--- config.mk ---
export PLATFORM = ihp-sg13g2
export DESIGN_NAME = shift_sequencer
export DESIGN_NICKNAME = d
export VERILOG_FILES = /design/src/rtl/shift_sequencer.sv
export SDC_FILE = /design/constraint.sdc
export NUM_CORES = 1
export LEC_CHECK = 0
export BUFFER_PORTS_ARGS = -buffer_cell sg13g2_buf_4
export CAP_MARGIN = 25
export CORE_MARGIN = 35
export CORE_UTILIZATION = 57
export DETAILED_ROUTE_END_ITERATION = 10
export PLACE_DENSITY = 0.93
export SLEW_MARGIN = 10
export SYNTH_ARGS = -nofsm -noshare
export SYNTH_HDL_FRONTEND = slang
export SYNTH_SLANG_ARGS = --single-unit
--- constraint.sdc ---
create_clock -name dotclk_i -period 2.8 [get_ports dotclk_i]
set_input_delay 0.28 -clock dotclk_i [delete_from_list [all_inputs] [get_ports dotclk_i]]
set_output_delay 0.28 -clock dotclk_i [all_outputs]
set_load 0.01 [all_outputs]
--- src/rtl/shift_sequencer.sv ---
// Pixel shift sequencer: pops FIFO words into the pixel shifter and issues
// per-depth shift strobes, blanking and end-of-line for one display line.
module shift_sequencer (
  input  logic        dotclk_i,
  input  logic        reset_i,
  input  logic        den_i,
  input  logic [1:0]  mode_i,
  input  logic [10:0] line_len_i,
  input  logic        word_valid_i,
  input  logic [15:0] word_dat_i,
  output logic        word_ack_o,
  output logic [15:0] dat_o,
  output logic        load_o,
  output logic        shift1_o,
  output logic        shift2_o,
  output logic        shift4_o,
  output logic        shift8_o,
  output logic        blank_o,
  output logic        eol_o,
  output logic        underrun_o,
  input  logic        clr_underrun_i
);

  typedef enum logic [1:0] {
    IDLE  = 2'd0,
    FETCH = 2'd1,
    SHIFT = 2'd2
  } state_e;

  state_e      state_q, state_d;
  logic [1:0]  mode_q, mode_d;
  logic [10:0] len_q, len_d;
  logic [10:0] pix_cnt_q, pix_cnt_d;
  logic [3:0]  slot_cnt_q, slot_cnt_d;
  logic        underrun_q, underrun_d;

  logic        underrun_set;
  logic        last_slot;
  logic [3:0]  slots_m1;
  logic [3:0]  shift_vec;
  logic        load, ack, blank, eol;

  // len_q of 0 wraps to 2047 here, giving a 2048-slot line.
  assign last_slot = (pix_cnt_q == (len_q - 11'd1));

  always_comb begin
    slots_m1 = 4'd15;
    case (mode_q)
      2'b00:   slots_m1 = 4'd15;
      2'b01:   slots_m1 = 4'd7;
      2'b10:   slots_m1 = 4'd3;
      default: slots_m1 = 4'd1;
    endcase
  end

  always_comb begin
    state_d      = state_q;
    mode_d       = mode_q;
    len_d        = len_q;
    pix_cnt_d    = pix_cnt_q;
    slot_cnt_d   = slot_cnt_q;
    underrun_set = 1'b0;
    load         = 1'b0;
    ack          = 1'b0;
    shift_vec    = '0;
    blank        = 1'b1;
    eol          = 1'b0;

    case (state_q)
      IDLE: begin
        if (den_i) begin
          mode_d    = mode_i;
          len_d     = line_len_i;
          pix_cnt_d = '0;
          state_d   = FETCH;
        end
      end
      FETCH: begin
        if (!den_i) begin
          state_d = IDLE;
        end else begin
          pix_cnt_d = pix_cnt_q + 11'd1;
          if (word_valid_i) begin
            load       = 1'b1;
            ack        = 1'b1;
            blank      = 1'b0;
            slot_cnt_d = slots_m1;
            state_d    = SHIFT;
          end else begin
            underrun_set = 1'b1;
          end
          if (last_slot) begin
            eol     = 1'b1;
            state_d = IDLE;
          end
        end
      end
      SHIFT: begin
        if (!den_i) begin
          state_d = IDLE;
        end else begin
          pix_cnt_d  = pix_cnt_q + 11'd1;
          blank      = 1'b0;
          shift_vec  = 4'b0001 << mode_q;
          slot_cnt_d = slot_cnt_q - 4'd1;
          state_d    = (slot_cnt_q == 4'd1) ? FETCH : SHIFT;
          if (last_slot) begin
            eol     = 1'b1;
            state_d = IDLE;
          end
        end
      end
      default: state_d = IDLE;
    endcase

    // A set in the same cycle as a clear wins.
    underrun_d = underrun_set | (underrun_q & ~clr_underrun_i);
  end

  always_ff @(posedge dotclk_i) begin
    if (reset_i) begin
      state_q    <= IDLE;
      mode_q     <= 2'b00;
      len_q      <= '0;
      pix_cnt_q  <= '0;
      slot_cnt_q <= '0;
      underrun_q <= 1'b0;
    end else begin
      state_q    <= state_d;
      mode_q     <= mode_d;
      len_q      <= len_d;
      pix_cnt_q  <= pix_cnt_d;
      slot_cnt_q <= slot_cnt_d;
      underrun_q <= underrun_d;
    end
  end

  // Reset masks every strobe combinationally so nothing leaks in the reset cycle.
  assign dat_o      = word_dat_i;
  assign load_o     = load & ~reset_i;
  assign word_ack_o = ack & ~reset_i;
  assign shift1_o   = shift_vec[0] & ~reset_i;
  assign shift2_o   = shift_vec[1] & ~reset_i;
  assign shift4_o   = shift_vec[2] & ~reset_i;
  assign shift8_o   = shift_vec[3] & ~reset_i;
  assign blank_o    = blank | reset_i;
  assign eol_o      = eol & ~reset_i;
  assign underrun_o = underrun_q & ~reset_i;

endmodule

==> results of run 1 <==
==> through the flow <==
step	setup WS, ns	instances
floorplan	1.45	280
global placement	1.31	288
detailed placement	1.27	288
CTS	1.02	298
global route	0.911	298
finish	1.03	298
==> placed cells by master, fill, tap and decap left out, drive strengths merged, types with 4 or more instances in the layout <==
master / synthesis / final
xnor2: 9 / 9
nor3: 9 / 9
nand3: 8 / 8
and4: 4 / 4
a21oi: 20 / 20
buf: 26 / 43
dfrbpq: 31 / 31
nand2: 37 / 37
xor2: 6 / 6
nand2b: 11 / 11
nor4: 10 / 10
nor2: 15 / 15
inv: 10 / 11
tiehi: 1 / 31
a221oi: 6 / 6
o21ai: 18 / 18
or2: 6 / 6
==> cell type report <==
type	count	area, µm²
clock buffer	9	131
clock inverter	1	5.44
fill	311	1800
inverter	10	54.4
multi-input combinational	182	1820
sequential	31	1520
tie	31	225
timing repair buffer	34	435
==> worst max-delay path by stage <==
stage | slack (ns) | to | cells past startpoint
6_report | 1.03 | eol_o | 6
5_1_grt | 0.91 | eol_o | 6
4_1_cts | 1.02 | eol_o | 6
3_5_place_dp | 1.27 | eol_o | 6
3_3_place_gp | 1.31 | eol_o | 6
2_1_floorplan | 1.45 | eol_o | 5
==> worst reg2reg max path, stage by stage, from the launching register on <==
cell and delay, ns:
dfrbpq_1 0.25, nand3_1 0.20, nor4_2 0.24, nand4_1 0.27, or3_1 0.19, a21oi_1 0.07
==> flip-flops by register name, indices dropped and copies added, names as in the netlist <==
name        cells
slot_cnt_q      4
pix_cnt_q      11
state_q         2
mode_q          2
len_q          11
underrun_q      1
==> layer usage <==
metal,track usage (%),vias up
Metal2,11.0,796
Metal5,0,-
Metal4,0.0809,4
Metal3,6.30,54
Metal1,-,938
==> power by group <==
group	internal [mW]	switching [mW]
combinational	0.0440	0.0510
clock	0.118	0.101
sequential	0.617	0.0130
total	0.780	0.165
==> kinds of logic after synthesis <==
group	after synthesis	share of synthesized area, %
xor+xnor	15	6.06
buf+inv	36	6.92
simple gates	115	29.3
flops	31	42.3
mux	3	1.52
other cells	1	0.202
compound gates	49	13.7
==> summary.txt, run 1 <==
Outcome: finished clean
Drt drc: 0
Clk slew on worst S/H paths: 0.04 ns
R2R Path End: pix_cnt_q[9]
Area post-placement: 0.00405 mm²
Clock skew: 0.00370 ns
Remaining Overflow, GRT: 0
Taps Inserted: 0
Worst setup SP type: register
Top Layer Used: Metal5
Max clock buf depth: 2
Largest net degree at the start of global routing: 9
# port buffers: 26
Leading cell types by count after synthesis: 37 x nand2_1, 31 x dfrbpq_1, 23 x buf_1, 20 x a21oi_1, 18 x o21ai_1
Share of the synthesized area in the top cell type: 42.3%
YS warnings: 1
Mean post-synth cell area: 14.4 µm²
Relative slew margins: 88.2%
Worst Hold End: slot_cnt_q[0]
Global-route wire length before repair: 10600 µm
Antenna violations before repair: 0
Min cycle time layout: 1.77 ns
Synth area leaders: dfrbpq_1 42%, nand2_1 7.5%, a21oi_1 5.1%
Routed len/inst: 22.3 µm
Syn Inst Count: 250
Final non-filler cell area: 0.00419 mm²
H-Tree Depth: 3
Count leader, synth: nand2_1
Total CTS buffers: 9
Post-DR vias/cell: 6.01
Share of layout cells above drive strength 1: 12.8%
Main flop type after synthesis: dfrbpq_1
Max-fanout violation count: 0
Synth-to-layout area growth: 16.6%
CTS Hold Bufs: 0
Pleak: 130 nW
Later-pin clock latency in the skew report: 0.21 ns
CP required: 2.52 ns
Maxcap violations: 0
CP Launch Point: len_q[1]
Number of global-route vias before repair: 1779
Clock Sinks: 31
Final core utilization: 69.9%
CP max FO: 8
Final hold slack: 0.224 ns
Cells on worst reg2reg path: 5
Maximum VDD drop: 3880 µV
Endpoints failing setup: 0
N_diodes: 0
Drt first pass iters: 4
Synthesized area: 0.00359 mm²
Reg-to-reg setup timing slack: 1.44 ns
# IOs: 59
Seq/Total Area, Yosys: 42.3%
FF+latch count, synth: 31
Routed Metal3 length: 2830 µm
RSZ-0062 raised after global routing: no
Routed WL: 6660 µm
Detailed Place HPWL: 5120 µm
Largest delay share family, worst path: simple AND/OR/NAND/NOR gates
Vias: 1792
Worst hold path startpoint: reset_i
Hold Path Class: in -> reg
Setup Buffers After CTS: 0
CORE AREA: 0.00599 mm²
FF-to-FF Start: pix_cnt_q[1]
CTS Root Cell: buf_4
Slowest CP cell: or4_1
Final ANT Viol Nets: 0
F_max: 0.565 GHz
Hold Vio Cnt, Final: 0
Crit path cell chain: or4_1 > o21ai_1 > nand3_1 > nor4_2 > and4_1 > buf_4
CP peak stage delay: 0.30 ns
DR WL Metal4: 239 µm
Full die area: 0.0223 mm²
Die span in y: 149 µm
Final net count: 333
WS Path Type: reg -> out
TritonCTS clock tree: built
Arr. time, crit path: 1.49 ns
Critical Path End Type: output pin
Final Max Slew Viols: 0
Final setup TNS: 0 ns
Wl on Metal2: 3560 µm
Worst slew pin tran: 0.296 ns
Library cells used by synthesis: 28
Starting density of the core: 60.0%
Synth area leader: dfrbpq_1
Total power: 0.945 mW
GP Congestion: 0.518
Post-CTS resize count: 0
CP Buf/Inv Count: 1
Post-route clock period utilization: 63.2%
Hold depth: 2
Iter 0 DRT Violations: 111
Power per Cell Area: 226 mW/mm²
Gr usage total: 4.22%
Row Count: 20
Die width: 149 µm
(Power assumes the default switching activity.)
==> inputs of run 2 (changes only) <==
Settings changed: CORE_UTILIZATION 57 to 49, PLACE_DENSITY 0.93 to 0.85.
Clock period 2.8 ns to 1.51 ns, I/O delays scaled along.
==> run 2 against run 1 <==
Against the previous run:
- the flow now finishes with violations (negative setup slack)
- global-route usage fell by 0.34 points
- first-iteration DRC count up 70%
- wire length up 1.7%
- non-clock buffer count is 11 higher
- die area grew 8.5%
- register-to-register slack lost 1.3 ns
- clock-buffer cell count did not move
- core utilization shrank 6.6 points
- clock skew about the same
- highest routed layer unchanged
==> summary.txt, run 2 (synthesis gave the netlist of run 1 again) <==
Outcome: finished with violations
Failing checks: negative setup slack
CP required: 1.36 ns (-1.16 ns)
CP Buf/Inv Count: 1 (unchanged)
Max-fanout violation count: 0 (unchanged)
Final net count: 344 (+3.3%)
Pleak: 174 nW (+34%)
Final core utilization: 63.3% (-6.6 points)
CP max FO: 5 (-3)
Drt first pass iters: 4 (unchanged)
Maximum VDD drop: 3850 µV (-0.75%)
CORE AREA: 0.00678 mm² (+13%)
Relative slew margins: 89.0% (+0.84 points)
Final setup TNS: -0.0419 ns (-0.0419 ns)
# port buffers: 26 (unchanged)
Global-route wire length before repair: 10700 µm (+0.95%)
Final Max Slew Viols: 0 (unchanged)
Commonest non-fill, non-tap cell in the layout: nand2_1
Final non-filler cell area: 0.00429 mm² (+2.6%)
Full die area: 0.0242 mm² (+8.5%)
Clk slew on worst S/H paths: 0.04 ns (about the same)
Total CTS buffers: 9 (unchanged)
Power per Cell Area: 412 mW/mm² (+83%)
Detailed Place HPWL: 5210 µm (+1.7%)
FF+latch area: 0.00153 mm² (+0.48%)
CTS Root Cell: buf_4
Min cycle time layout: 1.55 ns
# IOs: 59 (unchanged)
F_max: 0.644 GHz
CP peak stage delay: 0.28 ns (-0.02 ns)
Vias: 1812 (+1.1%)
Slowest CP cell: or4_1
Synth-to-layout area growth: 19.6%
Max clock buf depth: 2 (unchanged)
N_diodes: 0 (unchanged)
WS Path Type: reg -> out
Starting density of the core: 52.9% (-7.0 points)
Maxcap violations: 0 (unchanged)
TritonCTS clock tree: built
Drt drc: 0 (unchanged)
Area post-placement: 0.00405 mm² (unchanged)
Worst slew pin tran: 0.276 ns (-0.0209 ns)
GP Congestion: 0.502 (-3.1%)
Share of layout cells above drive strength 1: 14.6% (+1.8 points)
Iter 0 DRT Violations: 189 (+70%)
Multi-input gate area: 0.00183 mm² (+0.80%)
Arr. time, crit path: 1.40 ns (-0.09 ns)
Worst setup SP type: register
Die span in y: 156 µm (+4.2%)
Hold Vio Cnt, Final: 0 (unchanged)
Routed len/inst: 21.9 µm (-1.9%)
Taps Inserted: 0 (unchanged)
Setup ws final: -0.0419 ns (-1.07 ns)
Critical Path End Type: output pin
Routed WL: 6770 µm (+1.7%)
Hold Path Class: in -> reg
Regs by FF count: len_q (11), pix_cnt_q (11), slot_cnt_q (4)
Clock skew: 0.00393 ns (+0.000230 ns)
Endpoints failing setup: 1 (+1)
Post-DR vias/cell: 5.86 (-2.5%)
Final ANT Viol Nets: 0 (unchanged)
Total power: 1.77 mW (+87%)
Clock Sinks: 31 (unchanged)
DP Worst Slack: 0.0971 ns (-1.18 ns)
Antenna violations before repair: 0 (unchanged)
RSZ-0062 raised after global routing: yes
Filler Cells Inserted: 361 (+16%)
Die width: 156 µm (+4.2%)
Post-route clock period utilization: 103%
Later-pin clock latency in the skew report: 0.22 ns (about the same)
Gr usage total: 3.88% (-0.34 points)
Row Count: 21 (+5.0%)
Remaining Overflow, GRT: 0 (unchanged)
Largest net degree at the start of global routing: 9 (unchanged)
H-Tree Depth: 3 (unchanged)
Crit path cell chain: or4_1 > o21ai_1 > nand3_1 > nor4_2 > and4_1 > buf_4
Most frequent cells in the layout: 37 x nand2_1, 36 x buf_4, 31 x tiehi, 27 x dfrbpq_1, 20 x a21oi_1
Number of global-route vias before repair: 1788 (+0.51%)
Largest delay share family, worst path: simple AND/OR/NAND/NOR gates
CTS Hold Bufs: 0 (unchanged)
==> run 2: worst paths after layout <==
check	start	end	slack [ns]	cells after the start
max	len_q[2]	eol_o	-0.04	6
min	reset_i	slot_cnt_q[0]	0.09	2
max reg2reg	pix_cnt_q[0]	pix_cnt_q[9]	0.19	5
min reg2reg	len_q[10]	len_q[10]	0.32	2
==> run 2: area by class of cell <==
class,instances,area share (%)
flip-flops and latches,31,35.5
inverters,10,1.27
tie cells,31,5.24
clock inverters,1,0.127
multi-input cells,182,42.6
clock buffers,9,3.04
repair buffers,45,12.2
==> run 2: stage by stage <==
stage,hold slack (ns),std cells
3_3_place_gp,0.296,288
3_5_place_dp,0.302,288
2_1_floorplan,0.222,280
5_1_grt,0.0753,309
6_report,0.0901,309
4_1_cts,0.0777,307
==> run 2: timing repair <==
action	4_1_cts	5_1_grt
gates resized for setup	4	2
setup buffers	9	2
endpoints found under the setup margin	1	1
pin swaps	8	7
==> run 2: where the power goes <==
| part | switching [mW] | internal [mW] | total (mW) |
|---|---|---|---|
| Clock | 0.187 | 0.219 | 0.406 |
| Sequential | 0.0212 | 1.15 | 1.17 |
| Combinational | 0.104 | 0.0919 | 0.195 |
==> run 2: routing by layer <==
metal   routed length, µm  track usage [%]  vias to the layer above
Metal1                  -                -                      957
Metal2               3560             9.88                      807
Metal3               2900             5.95                       46
Metal4                288            0.110                        2
Metal5                 26                0                        -
==> inputs of run 3 (changes only) <==
Settings changed: SKIP_CTS_REPAIR_TIMING set to 1.
==> run 3 against run 2 <==
Against the previous run:
- the run still ends with negative setup slack unresolved
- clock-buffer cell count did not move
- maximum frequency shrank 3.2%
- worst setup slack got worse by 0.051 ns
- wire length shrank 2.2%
- core utilization fell by 0.75 points
- sequential power about the same
- cell count is 1.3% lower
- register-to-register slack about the same
- clock power hardly changed
- combinational power fell by 6%
- critical path type unchanged
- critical endpoint unchanged
==> summary.txt, run 3 (synthesis gave the netlist of run 1 again) <==
Min cycle time layout: 1.60 ns (+0.0508 ns)
Largest delay share family, worst path: simple AND/OR/NAND/NOR gates
Drt first pass iters: 5 (+1)
Crit path cell chain: or4_1 > o21ai_1 > nand3_1 > nor4_2 > and4_1 > buf_4
Worst slew pin tran: 0.280 ns (+0.00408 ns)
Clock Sinks: 31 (unchanged)
WS Path Type: reg -> out
Die width: 156 µm (unchanged)
Vias: 1802 (-0.55%)
Iter 0 DRT Violations: 177 (-6.3%)
Clk slew on worst S/H paths: 0.04 ns (about the same)
Die span in y: 156 µm (unchanged)
Critical Path End Type: output pin
GP Congestion: 0.502 (unchanged)
Commonest non-fill, non-tap cell in the layout: nand2_1
Final core utilization: 62.6% (-0.75 points)
Routed WL: 6620 µm (-2.2%)
Relative slew margins: 88.8% (-0.16 points)
Full die area: 0.0242 mm² (unchanged)
Total CTS buffers: 9 (unchanged)
F_max: 0.624 GHz (-3.2%)
Detailed Place HPWL: 5210 µm (unchanged)
Endpoints failing setup: 1 (unchanged)
Setup ws final: -0.0927 ns (-0.0508 ns)
Wl on Metal2: 3510 µm (-1.3%)
Global-route wire length before repair: 10300 µm (-3.9%)
Routed len/inst: 21.7 µm (-0.87%)
Outcome: finished with violations
Synth-to-layout area growth: 18.2%
Post-route clock period utilization: 106% (+3.4 points)
CP peak stage delay: 0.26 ns (-0.02 ns)
Final net count: 340 (-1.2%)
Max clock buf depth: 2 (unchanged)
Power per Cell Area: 415 mW/mm² (+0.70%)
# IOs: 59 (unchanged)
CP max FO: 4 (-1)
Hold Vio Cnt, Final: 0 (unchanged)
Clock skew: 0.00410 ns (+0.000173 ns)
N_diodes: 0 (unchanged)
Final setup TNS: -0.0927 ns (-0.0508 ns)
Routed Metal3 length: 2910 µm (+0.38%)
Starting density of the core: 52.9% (unchanged)
Largest net degree at the start of global routing: 9 (unchanged)
Filler Cells Inserted: 363 (+0.55%)
Number of global-route vias before repair: 1732 (-3.1%)
H-Tree Depth: 3 (unchanged)
DR WL Metal4: 187 µm (-35%)
# port buffers: 26 (unchanged)
Regs by FF count: len_q (11), pix_cnt_q (11), slot_cnt_q (4)
Taps Inserted: 0 (unchanged)
CTS Root Cell: buf_4
RSZ-0062 raised after global routing: yes
Remaining Overflow, GRT: 0 (unchanged)
CP Buf/Inv Count: 1 (unchanged)
Maximum VDD drop: 3580 µV (-7.0%)
Worst setup SP type: register
Post-DR vias/cell: 5.91 (+0.75%)
Pleak: 177 nW (+1.5%)
CORE AREA: 0.00678 mm² (unchanged)
Failing checks: negative setup slack
Row Count: 21 (unchanged)
CP required: 1.36 ns (about the same)
Arr. time, crit path: 1.45 ns (+0.05 ns)
Hold Path Class: in -> reg
Max-fanout violation count: 0 (unchanged)
Later-pin clock latency in the skew report: 0.22 ns (about the same)
Gr usage total: 3.73% (-0.15 points)
Slowest CP cell: or4_1
Maxcap violations: 0 (unchanged)
TritonCTS clock tree: built
Drt drc: 0 (unchanged)
Final Max Slew Viols: 0 (unchanged)
Antenna violations before repair: 0 (unchanged)
Share of layout cells above drive strength 1: 13.8% (-0.79 points)
Most frequent cells in the layout: 37 x nand2_1, 35 x buf_4, 31 x tiehi, 27 x dfrbpq_1, 20 x a21oi_1
Final ANT Viol Nets: 0 (unchanged)
==> run 3: changes by cell type in the layout (fill, tap and decap cells not counted) <==
cell,previous run,this run
buf_1,18,15
buf_4,36,35
nor2_1,14,15
nor2_2,1,0
nor4_1,6,7
nor4_2,4,3
==> run 3: final cells by class <==
type                            instances  area, µm²  area share (%)
Clock inverter                          1       5.44           0.128
Tie cell                               31        225            5.30
Timing Repair Buffer                   41        486            11.5
Clock buffer                            9        131            3.08
Inverter                               10       54.4            1.28
Sequential cell                        31       1530            36.0
Multi-Input combinational cell        182       1820            42.8
==> run 3: path summary, 6_finish.rpt <==
check                           cells after the start  slack (ns)    startpoint       endpoint
worst max-delay path                                6       -0.09      len_q[3]          eol_o
worst min-delay path                                2        0.09       reset_i  slot_cnt_q[0]
worst max register to register                      5        0.18  pix_cnt_q[2]   pix_cnt_q[9]
worst min register to register                      2        0.32     len_q[10]      len_q[10]
==> run 3: through the flow <==
step,worst slack (ns),power [mW],instances,hold WS (ns),area [µm²]
after CTS,-0.152,1.76,298,0.0777,4190
after global routing,-0.183,1.82,305,0.0753,4240
after floorplan,0.294,1.31,280,0.222,3810
after detailed placement,0.0971,1.35,288,0.302,4050
after global placement,0.143,1.35,288,0.296,4050
final,-0.0927,1.76,305,0.0863,4240
==> run 3: power breakdown <==
group	internal [mW]	switching [mW]
clock	0.219	0.188
combinational	0.0856	0.0981
sequential	1.15	0.0224
total	1.45	0.309
==> run 3: routing by layer <==
layer	vias to the layer above	global-route usage [%]	part of all wire, %
Metal1	946	-	-
Metal2	801	9.36	53
Metal3	53	5.87	44
Metal4	2	0.0367	2.8
Metal5	-	0	0.27
